===== config.mk =====
export PLATFORM = ihp-sg13g2
export DESIGN_NAME = key_conditioner
export DESIGN_NICKNAME = d
export VERILOG_FILES = /design/src/rtl/key_pkg.sv /design/src/rtl/key_sync.sv /design/src/rtl/key_conditioner.sv
export SDC_FILE = /design/constraint.sdc
export NUM_CORES = 1
export LEC_CHECK = 0
export BUFFER_PORTS_ARGS = -buffer_cell sg13g2_buf_2
export CAP_MARGIN = 20
export CORE_AREA = 24 24 87 90
export DETAILED_ROUTE_END_ITERATION = 12
export DIE_AREA = 0 0 111 114
export PLACE_DENSITY = 0.7
export SYNTH_ARGS = -nofsm -noshare
export SYNTH_HDL_FRONTEND = slang
export SYNTH_SLANG_ARGS = --single-unit

===== constraint.sdc =====
create_clock -name clock_5 -period 2.3 [get_ports clock_5]
set_input_delay 0.23 -clock clock_5 [delete_from_list [all_inputs] [get_ports clock_5]]
set_output_delay 0.23 -clock clock_5 [all_outputs]
set_load 0.03 [all_outputs]

===== src/rtl/key_pkg.sv =====
// rtl/key_pkg.sv - shared FSM state type and default timing constants for key_conditioner
package key_pkg;

  typedef enum logic [1:0] {
    RELEASED     = 2'd0,
    PRESS_WAIT   = 2'd1,
    PRESSED      = 2'd2,
    RELEASE_WAIT = 2'd3
  } key_state_e;

  // Intervals in 5 MHz clock cycles
  localparam int unsigned KEY_DEBOUNCE_DEFAULT      = 50000;    // 10 ms
  localparam int unsigned KEY_REPEAT_DELAY_DEFAULT  = 2500000;  // 500 ms
  localparam int unsigned KEY_REPEAT_PERIOD_DEFAULT = 500000;   // 100 ms

  function automatic int unsigned key_max(input int unsigned a, input int unsigned b);
    return (a > b) ? a : b;
  endfunction

endpackage


===== src/rtl/key_sync.sv =====
// rtl/key_sync.sv - 2-flop synchronizer with synchronous reset to a chosen level
module key_sync #(
  parameter logic RESET_VALUE = 1'b0
) (
  input  logic clk_i,
  input  logic rst_i,
  input  logic d_i,
  output logic q_o
);

  logic meta_q;
  logic sync_q;

  // Two-stage capture of the asynchronous input
  always_ff @(posedge clk_i) begin
    if (rst_i) begin
      meta_q <= RESET_VALUE;
      sync_q <= RESET_VALUE;
    end else begin
      meta_q <= d_i;
      sync_q <= meta_q;
    end
  end

  assign q_o = sync_q;

endmodule


===== src/rtl/key_conditioner.sv =====
// rtl/key_conditioner.sv - debounced key level, press/release strobes, auto-repeat under KEY_AUTOREPEAT_EN
module key_conditioner
  import key_pkg::*;
#(
  parameter int unsigned DEBOUNCE_CYCLES = KEY_DEBOUNCE_DEFAULT,
  parameter bit          KEY_ACTIVE_LOW  = 1'b1,
  parameter int unsigned REPEAT_DELAY    = KEY_REPEAT_DELAY_DEFAULT,
  parameter int unsigned REPEAT_PERIOD   = KEY_REPEAT_PERIOD_DEFAULT
) (
  input  logic clock_5,
  input  logic reset,
  input  logic key_in,
  output logic key_level,
  output logic press_pulse,
  output logic release_pulse,
  output logic repeat_pulse
);

  localparam int CNT_W = $clog2(DEBOUNCE_CYCLES + 1);
  localparam logic [CNT_W-1:0] CNT_MAX = CNT_W'(DEBOUNCE_CYCLES);

  logic             key_synced;
  logic             p;
  key_state_e       state_q, state_d;
  logic [CNT_W-1:0] cnt_q, cnt_d;
  logic             level_q, level_d;
  logic             press_q, press_d;
  logic             release_q, release_d;

  // Reset loads the released pin level so a held key is seen as a fresh edge
  key_sync #(.RESET_VALUE(KEY_ACTIVE_LOW)) u_sync (
    .clk_i (clock_5),
    .rst_i (reset),
    .d_i   (key_in),
    .q_o   (key_synced)
  );

  assign p = KEY_ACTIVE_LOW ? ~key_synced : key_synced;

  // State and debounce counter registers
  always_ff @(posedge clock_5) begin
    if (reset) begin
      state_q <= RELEASED;
      cnt_q   <= '0;
    end else begin
      state_q <= state_d;
      cnt_q   <= cnt_d;
    end
  end

  // Next state: any opposite sample in a wait state abandons the window
  always_comb begin
    state_d = state_q;
    cnt_d   = cnt_q;
    unique case (state_q)
      RELEASED: begin
        cnt_d = '0;
        if (p) begin
          state_d = PRESS_WAIT;
          cnt_d   = CNT_W'(1);
        end
      end
      PRESS_WAIT: begin
        if (!p) begin
          state_d = RELEASED;
          cnt_d   = '0;
        end else if (cnt_q >= CNT_MAX) begin
          state_d = PRESSED;
          cnt_d   = '0;
        end else begin
          cnt_d = cnt_q + CNT_W'(1);
        end
      end
      PRESSED: begin
        cnt_d = '0;
        if (!p) begin
          state_d = RELEASE_WAIT;
          cnt_d   = CNT_W'(1);
        end
      end
      RELEASE_WAIT: begin
        if (p) begin
          state_d = PRESSED;
          cnt_d   = '0;
        end else if (cnt_q >= CNT_MAX) begin
          state_d = RELEASED;
          cnt_d   = '0;
        end else begin
          cnt_d = cnt_q + CNT_W'(1);
        end
      end
      default: begin
        state_d = RELEASED;
        cnt_d   = '0;
      end
    endcase
  end

  // Outputs decoded from the transition so they line up with the new state
  always_comb begin
    level_d   = (state_d == PRESSED) || (state_d == RELEASE_WAIT);
    press_d   = (state_q == PRESS_WAIT) && (state_d == PRESSED);
    release_d = (state_q == RELEASE_WAIT) && (state_d == RELEASED);
  end

  // Registered outputs
  always_ff @(posedge clock_5) begin
    if (reset) begin
      level_q   <= 1'b0;
      press_q   <= 1'b0;
      release_q <= 1'b0;
    end else begin
      level_q   <= level_d;
      press_q   <= press_d;
      release_q <= release_d;
    end
  end

  assign key_level     = level_q;
  assign press_pulse   = press_q;
  assign release_pulse = release_q;

`ifdef KEY_AUTOREPEAT_EN
  localparam int unsigned RPT_MAX = key_max(REPEAT_DELAY, REPEAT_PERIOD);
  localparam int RPT_W = $clog2(RPT_MAX + 1);
  localparam logic [RPT_W-1:0] RPT_DELAY_C  = RPT_W'(REPEAT_DELAY);
  localparam logic [RPT_W-1:0] RPT_PERIOD_C = RPT_W'(REPEAT_PERIOD);

  logic [RPT_W-1:0] rpt_cnt_q, rpt_cnt_d;
  logic             rpt_first_q, rpt_first_d;
  logic             rpt_q, rpt_d;

  // Count only while staying in PRESSED; any entry or exit restarts from zero
  always_comb begin
    rpt_cnt_d   = '0;
    rpt_first_d = 1'b1;
    rpt_d       = 1'b0;
    if ((state_q == PRESSED) && (state_d == PRESSED)) begin
      rpt_first_d = rpt_first_q;
      rpt_cnt_d   = rpt_cnt_q + RPT_W'(1);
      if (rpt_cnt_d == (rpt_first_q ? RPT_DELAY_C : RPT_PERIOD_C)) begin
        rpt_d       = 1'b1;
        rpt_cnt_d   = '0;
        rpt_first_d = 1'b0;
      end
    end
  end

  // Repeat counter and strobe registers
  always_ff @(posedge clock_5) begin
    if (reset) begin
      rpt_cnt_q   <= '0;
      rpt_first_q <= 1'b1;
      rpt_q       <= 1'b0;
    end else begin
      rpt_cnt_q   <= rpt_cnt_d;
      rpt_first_q <= rpt_first_d;
      rpt_q       <= rpt_d;
    end
  end

  assign repeat_pulse = rpt_q;
`else
  assign repeat_pulse = 1'b0;
`endif

endmodule


===== ihp-sg13g2_excerpts/config.mk =====
# Excerpt of ihp-sg13g2/config.mk
# The design's config.mk overrides what is set with ?=.
export DONT_USE_CELLS += \
sg13g2_lgcp_1 \
sg13g2_sighold \
sg13g2_slgcp_1 \
sg13g2_dfrbp_2
export CORE_MARGIN ?= 17.5
export PLACE_DENSITY ?= 0.65
export MIN_ROUTING_LAYER    ?= Metal2
export MAX_ROUTING_LAYER    ?= Metal5

===== ihp-sg13g2_excerpts/tech.lef =====
# Excerpt of ihp-sg13g2/lef/sg13g2_tech.lef
LAYER Metal1
  TYPE ROUTING ;
  DIRECTION HORIZONTAL ;
  PITCH 0.42 ;
  WIDTH 0.16 ;
END Metal1
LAYER Metal2
  TYPE ROUTING ;
  DIRECTION VERTICAL ;
  PITCH 0.48 ;
  WIDTH 0.20 ;
END Metal2
LAYER Metal3
  TYPE ROUTING ;
  DIRECTION HORIZONTAL ;
  PITCH 0.42 ;
  WIDTH 0.20 ;
END Metal3
LAYER Metal4
  TYPE ROUTING ;
  DIRECTION VERTICAL ;
  PITCH 0.48 ;
  WIDTH 0.20 ;
END Metal4
LAYER Metal5
  TYPE ROUTING ;
  DIRECTION HORIZONTAL ;
  PITCH 0.42 ;
  WIDTH 0.20 ;
END Metal5
# Excerpt of ihp-sg13g2/lef/sg13g2_stdcell.lef
SITE CoreSite
  CLASS CORE ;
  SIZE 0.48 BY 3.78 ;
END CoreSite

===== ihp-sg13g2_excerpts/setRC.tcl =====
# Excerpt of ihp-sg13g2/setRC.tcl
# kohm/um and pF/um, for estimates until the routed wires are extracted.
set_layer_rc -layer Metal2 -resistance 2.53519E-03 -capacitance 1.69121E-04
set_layer_rc -layer Metal3 -resistance 1.54329E-03 -capacitance 1.82832E-04
set_layer_rc -layer Metal4 -resistance 6.31424E-04 -capacitance 1.66454E-04
set_layer_rc -layer Metal5 -resistance 6.84051E-04 -capacitance 8.57431E-05
set_wire_rc -signal -resistance 2.07259E-03 -capacitance 1.73072E-04
set_wire_rc -clock -resistance 2.48603E-03 -capacitance 1.44812E-04

===== ihp-sg13g2_excerpts/cells.lib =====
/* Excerpt of the cell library that the flow read, with its values unchanged. Cells: for some kinds
   of gate, the type with the most instances after synthesis of the first run. Some cells of the
   worst setup path after layout of the first run are included. Some of that path's arcs have their
   delay table, in full. The other tables are samples, cut to their first index points. Everything
   else is left out. */
/* ihp-sg13g2/lib/sg13g2_stdcell_typ_1p20V_25C.lib */
library (sg13g2_stdcell_typ_1p20V_25C) {
  delay_model : table_lookup;
  capacitive_load_unit (1,pf);
  leakage_power_unit : "1pW";
  time_unit : "1ns";
  voltage_unit : "1V";
  nom_temperature : 25;
  nom_voltage : 1.2;
  operating_conditions (sg13g2_stdcell_typ_1p20V_25C) {
    process : 1;
    temperature : 25;
    voltage : 1.2;
  }
  lu_table_template (TIMING_DELAY_7x7ds1) {
    variable_1 : input_net_transition;
    variable_2 : total_output_net_capacitance;
  }
  power_lut_template (passive_POWER_7x1ds1) {
    variable_1 : input_transition_time;
  }
  cell (sg13g2_dfrbpq_1) {
    area : 48.9888;
    cell_leakage_power : 510.516;
    pin (Q) {
      direction : "output";
      function : "IQ";
    }
    pin (CLK) {
      direction : "input";
      capacitance : 0.00276968;
      internal_power () {
        rise_power (passive_POWER_7x1ds1) {
          index_1 ("0.0186, 0.0966, 0.174");
          values ( \
            "0.0110468, 0.0106605, 0.0106869" \
          );
        }
      }
    }
    pin (D) {
      direction : "input";
      capacitance : 0.00141962;
    }
    pin (RESET_B) {
      direction : "input";
      capacitance : 0.00508666;
    }
    ff (IQ,IQN) {
      clear : "RESET_B'";
      clocked_on : "CLK";
      next_state : "D";
    }
  }
  cell (sg13g2_nand2_1) {
    area : 7.2576;
    cell_leakage_power : 81.2456;
    pin (Y) {
      direction : "output";
      function : "!(A*B)";
    }
    pin (A) {
      direction : "input";
      capacitance : 0.00288593;
    }
    pin (B) {
      direction : "input";
      capacitance : 0.00297812;
    }
  }
  cell (sg13g2_nand4_1) {
    area : 10.8864;
    pin (Y) {
      direction : "output";
      function : "!(A*B*C*D)";
      timing () {
        related_pin : "B";
        timing_sense : negative_unate;
        timing_type : combinational;
        cell_fall (TIMING_DELAY_7x7ds1) {
          index_1 ("0.0186, 0.0966, 0.174, 0.3294, 0.6408, 1.263, 2.5074");
          index_2 ("0.001, 0.0234, 0.039, 0.0648, 0.108, 0.18, 0.3");
          values ( \
            "0.0712232, 0.249198, 0.371532, 0.573904, 0.912287, 1.4768, 2.41725", \
            "0.0971045, 0.281225, 0.404159, 0.607289, 0.945852, 1.51009, 2.45048", \
            "0.115536, 0.311595, 0.435433, 0.638403, 0.97753, 1.54208, 2.48256", \
            "0.142168, 0.366828, 0.495835, 0.701153, 1.0408, 1.60588, 2.54714", \
            "0.179651, 0.458491, 0.602686, 0.821321, 1.16821, 1.73442, 2.67545", \
            "0.235331, 0.597597, 0.774187, 1.02576, 1.4034, 1.98936, 2.93715", \
            "0.322433, 0.80121, 1.02814, 1.34115, 1.78887, 2.44142, 3.4374" \
          );
        }
      }
    }
    pin (A) {
      direction : "input";
      capacitance : 0.00287103;
    }
    pin (B) {
      direction : "input";
      capacitance : 0.00301034;
    }
    pin (C) {
      direction : "input";
      capacitance : 0.00302907;
    }
    pin (D) {
      direction : "input";
      capacitance : 0.00299934;
    }
  }
  cell (sg13g2_nor3_1) {
    area : 9.072;
    cell_leakage_power : 95.0841;
    pin (Y) {
      direction : "output";
      function : "!(A+B+C)";
    }
    pin (A) {
      direction : "input";
      capacitance : 0.00301098;
    }
    pin (B) {
      direction : "input";
      capacitance : 0.00302226;
    }
    pin (C) {
      direction : "input";
      capacitance : 0.00289876;
    }
  }
  cell (sg13g2_nor4_2) {
    area : 21.7728;
    pin (Y) {
      direction : "output";
      function : "!(A+B+C+D)";
      timing () {
        related_pin : "A";
        timing_sense : negative_unate;
        timing_type : combinational;
        cell_rise (TIMING_DELAY_7x7ds1) {
          index_1 ("0.0186, 0.0966, 0.174, 0.3294, 0.6408, 1.263, 2.5074");
          index_2 ("0.001, 0.0468, 0.078, 0.1296, 0.216, 0.36, 0.6");
          values ( \
            "0.111204, 0.386114, 0.570494, 0.875226, 1.38517, 2.23498, 3.65122", \
            "0.13666, 0.41212, 0.597162, 0.9026, 1.41326, 2.26325, 3.67965", \
            "0.153314, 0.431654, 0.616906, 0.92241, 1.43355, 2.28362, 3.69974", \
            "0.175937, 0.465974, 0.651832, 0.95763, 1.47227, 2.31937, 3.73643", \
            "0.202236, 0.523651, 0.715443, 1.02435, 1.53574, 2.3867, 3.80406", \
            "0.226634, 0.61119, 0.819002, 1.14323, 1.66535, 2.51877, 3.93516", \
            "0.251214, 0.738489, 0.981652, 1.3404, 1.89618, 2.77534, 4.20275" \
          );
        }
      }
    }
    pin (A) {
      direction : "input";
      capacitance : 0.00575888;
    }
    pin (B) {
      direction : "input";
      capacitance : 0.00571716;
    }
    pin (C) {
      direction : "input";
      capacitance : 0.00567206;
    }
    pin (D) {
      direction : "input";
      capacitance : 0.00553397;
    }
  }
  cell (sg13g2_xnor2_1) {
    area : 14.5152;
    cell_leakage_power : 194.767;
    pin (Y) {
      direction : "output";
      function : "!(A^B)";
    }
    pin (A) {
      direction : "input";
      capacitance : 0.00562179;
    }
    pin (B) {
      direction : "input";
      capacitance : 0.00508831;
    }
  }
}

The excerpt's cells in the synthesized netlist of the first run
{"lib_cell": "dfrbpq_1", "n": 22, "total_area_um2": 1077.8}
{"lib_cell": "nor3_1", "n": 16, "total_area_um2": 145.2}
{"lib_cell": "xnor2_1", "n": 10, "total_area_um2": 145.2}
{"lib_cell": "nand2_1", "n": 6, "total_area_um2": 43.5}
{"lib_cell": "nand4_1", "n": 3, "total_area_um2": 32.7}
{"lib_cell": "nor4_2", "n": 1, "total_area_um2": 21.8}
{"lib_cell": "other types (20)", "n": 44, "total_area_um2": 444.5}
{"lib_cell": "all cells", "n": 102, "total_area_um2": 1910.6}

Slew, load and delay along the final worst setup path of the first run
Loads are pin plus wire capacitance. Wire resistance can move a delay away from a plain table lookup.
{"block": "layout_path_start", "path_kind": "register to register", "launch_clk_at_ns": 0.1858}
{"lib_cell": "dfrbpq_1", "arc": "CLK->Q", "edge_in_out": "rise->rise", "input_wire_delay_ns": 0.0000, "input_slew_ns": 0.0621, "fanout": 6, "load_cap_pF": 0.0250, "arc_delay_ns": 0.2471}
{"lib_cell": "nand4_1", "arc": "B->Y", "edge_in_out": "rise->fall", "input_wire_delay_ns": 0.0002, "input_slew_ns": 0.1075, "fanout": 7, "load_cap_pF": 0.0365, "arc_delay_ns": 0.3886}
{"lib_cell": "nor4_2", "arc": "A->Y", "edge_in_out": "fall->rise", "input_wire_delay_ns": 0.0007, "input_slew_ns": 0.4174, "fanout": 2, "load_cap_pF": 0.0104, "arc_delay_ns": 0.2450}
{"lib_cell": "xnor2_1", "arc": "B->Y", "edge_in_out": "rise->fall", "input_wire_delay_ns": 0.0001, "input_slew_ns": 0.1750, "fanout": 1, "load_cap_pF": 0.0048, "arc_delay_ns": 0.1044}
{"lib_cell": "nor3_1", "arc": "C->Y", "edge_in_out": "fall->rise", "input_wire_delay_ns": 0.0000, "input_slew_ns": 0.0550, "fanout": 1, "load_cap_pF": 0.0037, "arc_delay_ns": 0.0914}
{"block": "layout_capture", "arrival_ns": 1.2634, "t_required_ns": 2.3554, "slack_ns": 1.0920}

==> results of run 1 <==
## flip-flops by register name, summed over array words and instances (netlist names)
signal / flops
cnt_q: 16
u_sync.q_o: 1
state_q: 2
press_pulse: 1
u_sync.meta_q: 1
release_pulse: 1
## power groups by stage
stage | sequential (mW) | clock [mW] | combinational [mW]
2_1_floorplan | 0.523 | 0 | 0.00693
3_3_place_gp | 0.523 | 0 | 0.00867
3_5_place_dp | 0.523 | 0 | 0.00885
4_1_cts | 0.513 | 0.131 | 0.00888
5_1_grt | 0.511 | 0.148 | 0.0110
6_report | 0.513 | 0.127 | 0.00957
## metrics by stage
step	area, um^2	power [mW]	util [%]
2_1_floorplan	2060	0.530	-
3_3_place_gp	2110	0.532	55.4
3_5_place_dp	2110	0.532	55.4
4_1_cts	2160	0.653	56.9
5_1_grt	2160	0.670	56.9
6_report	2160	0.650	56.9
## cells in the mapped netlist
master / number
xor2_1: 5
inv_1: 4
nor2b_1: 2
and3_1: 1
nand4_1: 3
nor4_1: 5
xnor2_1: 10
a21o_1: 1
nor3_2: 1
nor4_2: 1
tiehi: 1
o21ai_1: 1
mux2_1: 1
a21oi_2: 1
and4_1: 2
a21oi_1: 2
buf_1: 3
tielo: 1
nor3_1: 16
dfrbpq_1: 22
or2_1: 2
and2_1: 1
buf_2: 1
nand2_1: 6
nor2_1: 4
nand3_1: 5
## worst paths after layout
| kind | start | endpoint | slack (ns) |
|---|---|---|---|
| worst max-delay path | cnt_q[0] | cnt_q[14] | 1.09 |
| worst min-delay path | key_in | u_sync.meta_q | 0.20 |
| worst max register to register | cnt_q[0] | cnt_q[14] | 1.09 |
| worst min register to register | u_sync.meta_q | u_sync.q_o | 0.29 |
## layer usage
layer / wire [um] / up-vias
Metal4: 44 / 0
Metal3: 1050 / 9
Metal5: 0 / -
Metal1: - / 410
Metal2: 1480 / 314
## critical path: stages (launching register included)
cell,delay [ns]
dfrbpq_1,0.25
nand4_1,0.39
nor4_2,0.25
xnor2_1,0.10
nor3_1,0.09
## kinds of logic (layout without fill, tap and decap cells)
kind of cell | after synthesis | in the layout | share of synthesized area [%]
DFF | 22 | 22 | 56.4
other | 2 | 23 | 0.760
buffers and inverters | 8 | 20 | 2.75
muxes | 1 | 1 | 0.950
and+or+nand+nor | 49 | 49 | 24.9
xor gates and xnor gates | 15 | 15 | 11.4
AOI/OAI and AO/OA | 5 | 5 | 2.85
## cell type report
| type | count | area [um^2] | area share (%) |
|---|---|---|---|
| clock buffer | 5 | 45.4 | 2.10 |
| clock inverter | 2 | 10.9 | 0.503 |
| inverter | 4 | 21.8 | 1.01 |
| multi-input combinational | 70 | 766 | 35.4 |
| sequential | 22 | 1080 | 49.8 |
| tie | 23 | 167 | 7.72 |
| timing repair buffer | 9 | 74.4 | 3.44 |
==> run_results.csv, run 1 <==
group,metric,value,unit
logic_synthesis,yosysUniqueCellTypes,26,
layout,fin_cells,135,
logic_synthesis,netlist_area,1910,um^2
logic_synthesis,synth_area_leaders,"dfrbpq_1 56%, nor3_1 7.6%, xnor2_1 7.6%, xor2_1 3.8%, nor4_1 2.8%",
pwr,combPwrFrac,1.5,%
placement,port-buffer-count,5,
timing,drv_fanout,0,
pwr,pwr-share-seq,79.0,%
global_routing,grt_use_metal3,4.86,%
min_path,holdPathStages,2,
route,post-route-drc-count,0,
timing,finClkSkew,0.0104,ns
placement,hpwl,1.89,mm
cts,cts.repair.resized,0,
global_routing,overflow,0,
min_path,worstHoldPathType,"primary input to flip-flop",
global_routing,antenna_found_initial,0,
route,drt_wl_total,2.58,mm
critical_path,crit_path_max_fanout,7,
logic_synthesis,yosys_warnings,1,
critical_path,cp-end-kind,"flip-flop",
timing,hold_violations,0,
die,fp.dieH,114,um
timing,relSlewSlack,83.4,%
cts,cts_buffers,5,
die,rows,16,
die,fp.dieW,111,um
global_routing,busiest_layer,"Metal2",
cts,clock_path_buffers,2,
route,firstDrtPassIters,4,
timing,setup_violations,0,
critical_path,start_kind,"flip-flop",
logic_synthesis,ys_ff_latch,22,
timing,finalSetupTns,0,ns
cts,h-tree-depth,2,
placement,dp.cells,128,
logic_synthesis,synth_top_area_share,56.4,%
timing,rsz0062_at_grt,"no",
die,io_pins,7,
critical_path,path_class,"flip-flop to flip-flop",
critical_path,arrival,1.26,ns
layout,area_growth,13.2,%
route,ant_nets,0,
pwr,power_density,300,nW/um^2
route,drtIter0Drc,47,
timing,worst_pin_slew,0.417,ns
timing,period_share,52.5,%
placement,pre_cts_ws,1.12,ns
global_routing,grt.metal4_usage,0,%
global_routing,grt_use_metal2,8.45,%
cts,cts_tree,"done",
route,wire_per_inst,19.1,um
route,via_count,733,
pwr,static-leakage-power,108,nW
die,die_area,12700,um^2
logic_synthesis,syn_inst,102,
status,status,"finished clean",
placement,gp_congestion,0.458,
global_routing,grt_use_total,3.20,%
layout,layout-drive-gt1-share,9.63,%
global_routing,grt_pass1_wl,4.38,mm
route,post_drt_via_cell_ratio,5.43,
timing,holdWs,0.203,ns
layout,fill_cells,218,
cts,ctsHoldBuffers,0,
timing,fin_ws,1.09,ns
cts,clk_latency,0.20,ns
logic_synthesis,yosysSeqAreaShare,56.4,%
critical_path,rr_worst_depth,4,
cts,cts_setup_buffers,0,
timing,final_max_slew_viol_count,0,
die,start_util,50.2,%
layout,nNetsFinal,138,
pwr,p_switching,0.0892,mW
cts,cts.sinks,22,
timing,period_needed,1.21,ns
cts,cts.clk_slew.worst_paths,0.06,ns
layout,mostFrequentLayoutCells,"22 x dfrbpq_1, 22 x tiehi, 16 x nor3_1",
cts,cts_root_buf,"buf_2",
pwr,pwr-share-clk,19.6,%
die,core_area,3800,um^2
pwr,power.share.switching,13.7,%
logic_synthesis,yosys.area.top_type,"dfrbpq_1",
critical_path,crit_required,2.36,ns
pwr,vdd_drop_max,0.00124,V
layout,n_antenna_cell,0,
die,tapCellCount,0,
global_routing,grt_max_degree,8,
logic_synthesis,avgSynthCellArea,18.7,um^2
flow_run,drv_cap,0,
pwr,p_int,0.560,mW
global_routing,grt_pass1_vias,725,
timing,max_freq,0.828,GHz
No activity file was read; power rests on OpenSTA's default activity.
==> run 2: changes to the inputs <==
Settings changed: PLACE_DENSITY 0.7 to 0.73.
Clock period 2.3 ns to 1 ns, I/O delays scaled along.
==> run_results.csv, run 2 (same netlist as run 1, synthesis figures left out) <==
group,metric,value,unit
route,post-route-drc-count,0,
critical_path,start_kind,"flip-flop",
timing,hold_violations,0,
global_routing,grt_pass1_wl,4.75,mm
die,io_pins,7,
critical_path,r2r-start,"cnt_q[0]",
critical_path,path_buf_inv,1,
timing,max_freq,1.02,GHz
route,firstDrtPassIters,4,
die,rows,16,
critical_path,slowest_delay,0.22,ns
placement,hpwl,2.13,mm
die,die_area,12700,um^2
pwr,power_density,631,nW/um^2
layout,utilization,62.3,%
global_routing,grt_max_degree,9,
route,ant_nets,0,
timing,drv_fanout,0,
cts,cts.sinks,22,
layout,area_growth,23.9,%
cts,cts_root_buf,"buf_2",
timing,relSlewSlack,92.4,%
pwr,static-leakage-power,98.9,nW
layout,layout-drive-gt1-share,20.4,%
die,fp.dieW,111,um
route,post_drt_via_cell_ratio,5.34,
cts,clk_latency,0.20,ns
flow_run,drv_cap,0,
timing,finClkSkew,0.00542,ns
timing,rsz0062_at_grt,"yes",
critical_path,crit_path_max_fanout,6,
layout,mostFrequentLayoutCells,"22 x tiehi, 18 x dfrbpq_1, 16 x buf_2",
critical_path,crit_required,1.08,ns
cts,cts_buffers,5,
min_path,hp-start,"key_in",
cts,ctsHoldBuffers,0,
timing,period_share,98.1,%
route,drt_wl_total,2.89,mm
critical_path,cp-end-kind,"flip-flop",
cts,cts_tree,"done",
layout,nNetsFinal,155,
min_path,worstHoldPathType,"primary input to flip-flop",
critical_path,r2r_slack,0.02,ns
critical_path,worstSetupStartpoint,"cnt_q[0]",
timing,worst_pin_slew,0.190,ns
cts,cts.clk_slew.worst_paths,0.07,ns
cts,clock_path_buffers,2,
timing,final_max_slew_viol_count,0,
global_routing,antenna_found_initial,0,
critical_path,path_class,"flip-flop to flip-flop",
global_routing,grt_use_total,3.44,%
die,tapCellCount,0,
placement,gp_congestion,0.460,
timing,finalSetupTns,0,ns
cts,h-tree-depth,2,
critical_path,path_cells,"nand4_1 -> buf_2 -> nor4_2 -> xnor2_1 -> nor3_2",
route,wire_per_inst,19.0,um
critical_path,arrival,1.06,ns
layout,fill_cells,196,
die,start_util,50.2,%
layout,largestRegisters,"cnt_q: 16 flops, state_q: 2 flops",
die,fp.dieH,114,um
layout,largest_reg_flops,16,
layout,regMostFlops,"cnt_q",
critical_path,cp_slowest_cell,"dfrbpq_2",
global_routing,overflow,0,
status,status,"finished clean",
timing,holdWs,0.0685,ns
timing,setup_violations,0,
layout,final_common_cell,"tiehi",
critical_path,crit_family,"simple AND/OR/NAND/NOR gates",
pwr,vdd_drop_max,0.00298,V
timing,period_needed,0.981,ns
global_routing,grt_pass1_vias,817,
layout,n_antenna_cell,0,
die,core_area,3800,um^2
placement,port-buffer-count,5,
route,via_count,811,
route,drtIter0Drc,90,
-- run 2: cell count changes in the layout (fill, tap and decap cells not counted), sizes merged --
| cell | delta |
|---|---|
| buf | +17 |
-- run 2: per-layer routing --
| layer | vias to the layer above | routed length (um) | track usage [%] |
|---|---|---|---|
| Metal1 | 446 | - | - |
| Metal2 | 355 | 1680 | 8.75 |
| Metal3 | 8 | 1170 | 5.46 |
| Metal4 | 2 | 33 | 0 |
| Metal5 | - | 13 | 0 |
-- run 2: final cells by class --
type | count | area [um^2] | share of cell area [%]
Clock buffer | 5 | 45.4 | 1.92
Multi-Input combinational cell | 70 | 822 | 34.7
Tie cell | 23 | 167 | 7.05
Timing Repair Buffer | 26 | 216 | 9.12
Clock inverter | 2 | 10.9 | 0.460
Sequential cell | 22 | 1090 | 45.8
Inverter | 4 | 21.8 | 0.920
-- run 2: stage by stage --
step | cells | power [mW] | area [um^2] | setup slack (ns)
2_1_floorplan | 123 | 1.22 | 2060 | 0.00558
3_3_place_gp | 139 | 1.22 | 2190 | 0.0256
3_5_place_dp | 139 | 1.22 | 2190 | -0.0202
4_1_cts | 146 | 1.50 | 2280 | 0.000563
5_1_grt | 152 | 1.54 | 2370 | -0.0871
6_report | 152 | 1.49 | 2370 | 0.0192
-- run 2: where the power goes --
group | switching [mW] | total [mW] | internal [mW]
clock | 0.184 | 0.290 | 0.106
sequential | 0.00234 | 1.18 | 1.18
combinational | 0.0171 | 0.0229 | 0.00578
-- run 2: path summary, 6_finish.rpt --
| path | to | cells after the start |
|---|---|---|
| setup / recovery | cnt_q[12] | 5 |
| hold / removal | u_sync.meta_q | 2 |
| setup reg to reg | cnt_q[12] | 5 |
| hold reg to reg | u_sync.q_o | 1 |
-- run 2: what timing repair did --
item                                    4_1_cts  5_1_grt
endpoints found under the setup margin        6       18
pin swaps                                     1        8
gates resized for setup                       5       12
setup buffers                                 0        6
cloned                                        0        0
==> run 3: changes to the inputs <==
--- a/config.mk
+++ b/config.mk
@@ -8,7 +8,7 @@
 export BUFFER_PORTS_ARGS = -buffer_cell sg13g2_buf_2
 export CAP_MARGIN = 20
-export CORE_AREA = 24 24 87 90
+export CORE_AREA = 18 18 81 84
 export DETAILED_ROUTE_END_ITERATION = 12
-export DIE_AREA = 0 0 111 114
+export DIE_AREA = 0 0 99 102
 export PLACE_DENSITY = 0.73
 export SYNTH_ARGS = -nofsm -noshare
==> constraint.sdc (replaced) <==
create_clock -name clock_5 -period 1 [get_ports clock_5]
set_input_delay 0 -clock clock_5 [delete_from_list [all_inputs] [get_ports clock_5]]
set_output_delay 0 -clock clock_5 [all_outputs]
set_load 0.03 [all_outputs]
==> run_results.csv, run 3 (same netlist as run 1, synthesis figures left out) <==
group,metric,value,unit
layout,largest_reg_flops,16,
critical_path,worst_r2r_endpoint,"cnt_q[13]",
cts,cts_buffers,5,
critical_path,slowest_delay,0.21,ns
critical_path,rr_worst_depth,5,
cts,cts_root_buf,"buf_2",
pwr,static-leakage-power,109,nW
pwr,power,1.51,mW
pwr,power_density,633,nW/um^2
global_routing,grt_use_total,4.30,%
timing,hold_violations,0,
die,fp.dieW,99,um
critical_path,path_class,"flip-flop to flip-flop",
critical_path,crit_family,"simple AND/OR/NAND/NOR gates",
timing,setup_violations,0,
die,start_util,47.6,%
critical_path,crit_required,1.07,ns
route,ant_nets,0,
route,via_count,807,
global_routing,grt_pass1_vias,795,
timing,rsz0062_at_grt,"yes",
cts,cts.sinks,22,
min_path,holdPathStages,1,
route,drt_wl_total,3.00,mm
layout,ff_latch_area,1090,um^2
timing,fin_ws,0.0293,ns
timing,worst_pin_slew,0.220,ns
min_path,hp-start,"u_sync.meta_q",
cts,clk_latency,0.21,ns
critical_path,path_buf_inv,1,
timing,max_freq,1.03,GHz
global_routing,grt_pass1_wl,4.62,mm
timing,holdWs,0.306,ns
layout,multi_input_area,833,um^2
critical_path,arrival,1.04,ns
cts,cts_tree,"done",
placement,pre_cts_ws,-0.0600,ns
layout,mostFrequentLayoutCells,"22 x tiehi, 16 x dfrbpq_1, 15 x buf_2",
die,die_area,10100,um^2
placement,hpwl,2.09,mm
die,fp.dieH,102,um
min_path,min_to,"u_sync.q_o",
route,wire_per_inst,20.0,um
layout,area_growth,24.8,%
die,io_pins,7,
route,post_drt_via_cell_ratio,5.38,
layout,nNetsFinal,153,
layout,fin_area,2380,um^2
pwr,vdd_drop_max,0.00816,V
route,firstDrtPassIters,4,
layout,final_common_cell,"tiehi",
critical_path,crit_path_max_fanout,7,
die,rows,17,
placement,dp.cells,139,
flow_run,drv_cap,0,
timing,relSlewSlack,91.2,%
min_path,worstHoldPathType,"flip-flop to flip-flop",
layout,regMostFlops,"cnt_q",
layout,fill_cells,223,
critical_path,cp_slowest_cell,"dfrbpq_2",
critical_path,start_kind,"flip-flop",
layout,fin_cells,150,
global_routing,overflow,0,
critical_path,path_cells,"nand4_1 -> buf_2 -> nor4_1 -> xnor2_1 -> nor3_1",
timing,drv_fanout,0,
global_routing,grt_max_degree,9,
timing,period_share,97.1,%
route,drtIter0Drc,42,
placement,gp_congestion,0.455,
layout,n_antenna_cell,0,
layout,layout-drive-gt1-share,22.7,%
cts,h-tree-depth,2,
critical_path,r2r-start,"cnt_q[3]",
critical_path,cp-end-kind,"flip-flop",
cts,cts.clk_slew.worst_paths,0.08,ns
die,core_area,4010,um^2
layout,largestRegisters,"cnt_q: 16 flops, state_q: 2 flops",
placement,port-buffer-count,5,
timing,finClkSkew,0.0120,ns
die,tapCellCount,0,
timing,final_max_slew_viol_count,0,
global_routing,antenna_found_initial,0,
status,status,"finished clean",
critical_path,r2r_slack,0.03,ns
cts,clock_path_buffers,2,
route,post-route-drc-count,0,
placement,dpl_cell_area,2200,um^2
timing,period_needed,0.971,ns
[run 3: cell types whose count changed in the layout (fill, tap and decap cells not counted)]
cell	change
buf_1	-3
dfrbpq_1	-2
dfrbpq_2	+2
dlygate4sd3_1	+2
buf_2	-1
nand2_1	-1
nand2_2	+1
nor3_1	-1
nor3_2	+1
[run 3: worst max path at each step]
stage,start,end,cells past startpoint
detailed placement,cnt_q[2],cnt_q[11],5
finish,cnt_q[3],cnt_q[13],5
global route,cnt_q[10],cnt_q[15],5
global placement,cnt_q[12],cnt_q[0],3
CTS,u_sync.q_o,cnt_q[2],5
floorplan,state_q[1],cnt_q[12],5
[run 3: metal layers]
layer / GRT usage (%) / up-vias / routed length (um)
Metal1: - / 445 / -
Metal3: 6.09 / 16 / 1020
Metal5: 0 / - / 0
Metal2: 11.3 / 346 / 1880
Metal4: 0.329 / 0 / 97
[run 3: cell type report]
type | count | area share (%)
sequential | 22 | 45.7
clock inverter | 2 | 0.457
inverter | 4 | 0.913
tie | 23 | 7.00
clock buffer | 5 | 1.90
multi-input combinational | 70 | 34.9
timing repair buffer | 24 | 9.13
[run 3: what timing repair did]
action | CTS | global route
hold buffers | 2 | 0
endpoints found under the hold margin | 2 | 0
pin swaps | 0 | 3
resized for setup | 4 | 12
setup buffers | 0 | 2
setup endpoints to repair | 8 | 15
[run 3: metrics by stage]
| step | utilization [%] | TNS, ns |
|---|---|---|
| final | 59.5 | 0 |
| after global routing | 59.5 | -0.358 |
| after CTS | 57.8 | 0 |
| after detailed placement | 54.9 | -0.0976 |
| after global placement | 54.9 | -0.0790 |
| after floorplan | - | 0 |
[run 3: power by group]
part / internal (mW) / switching [mW]
clock: 0.106 / 0.194
sequential: 1.18 / 0.00223
combinational: 0.00983 / 0.0189
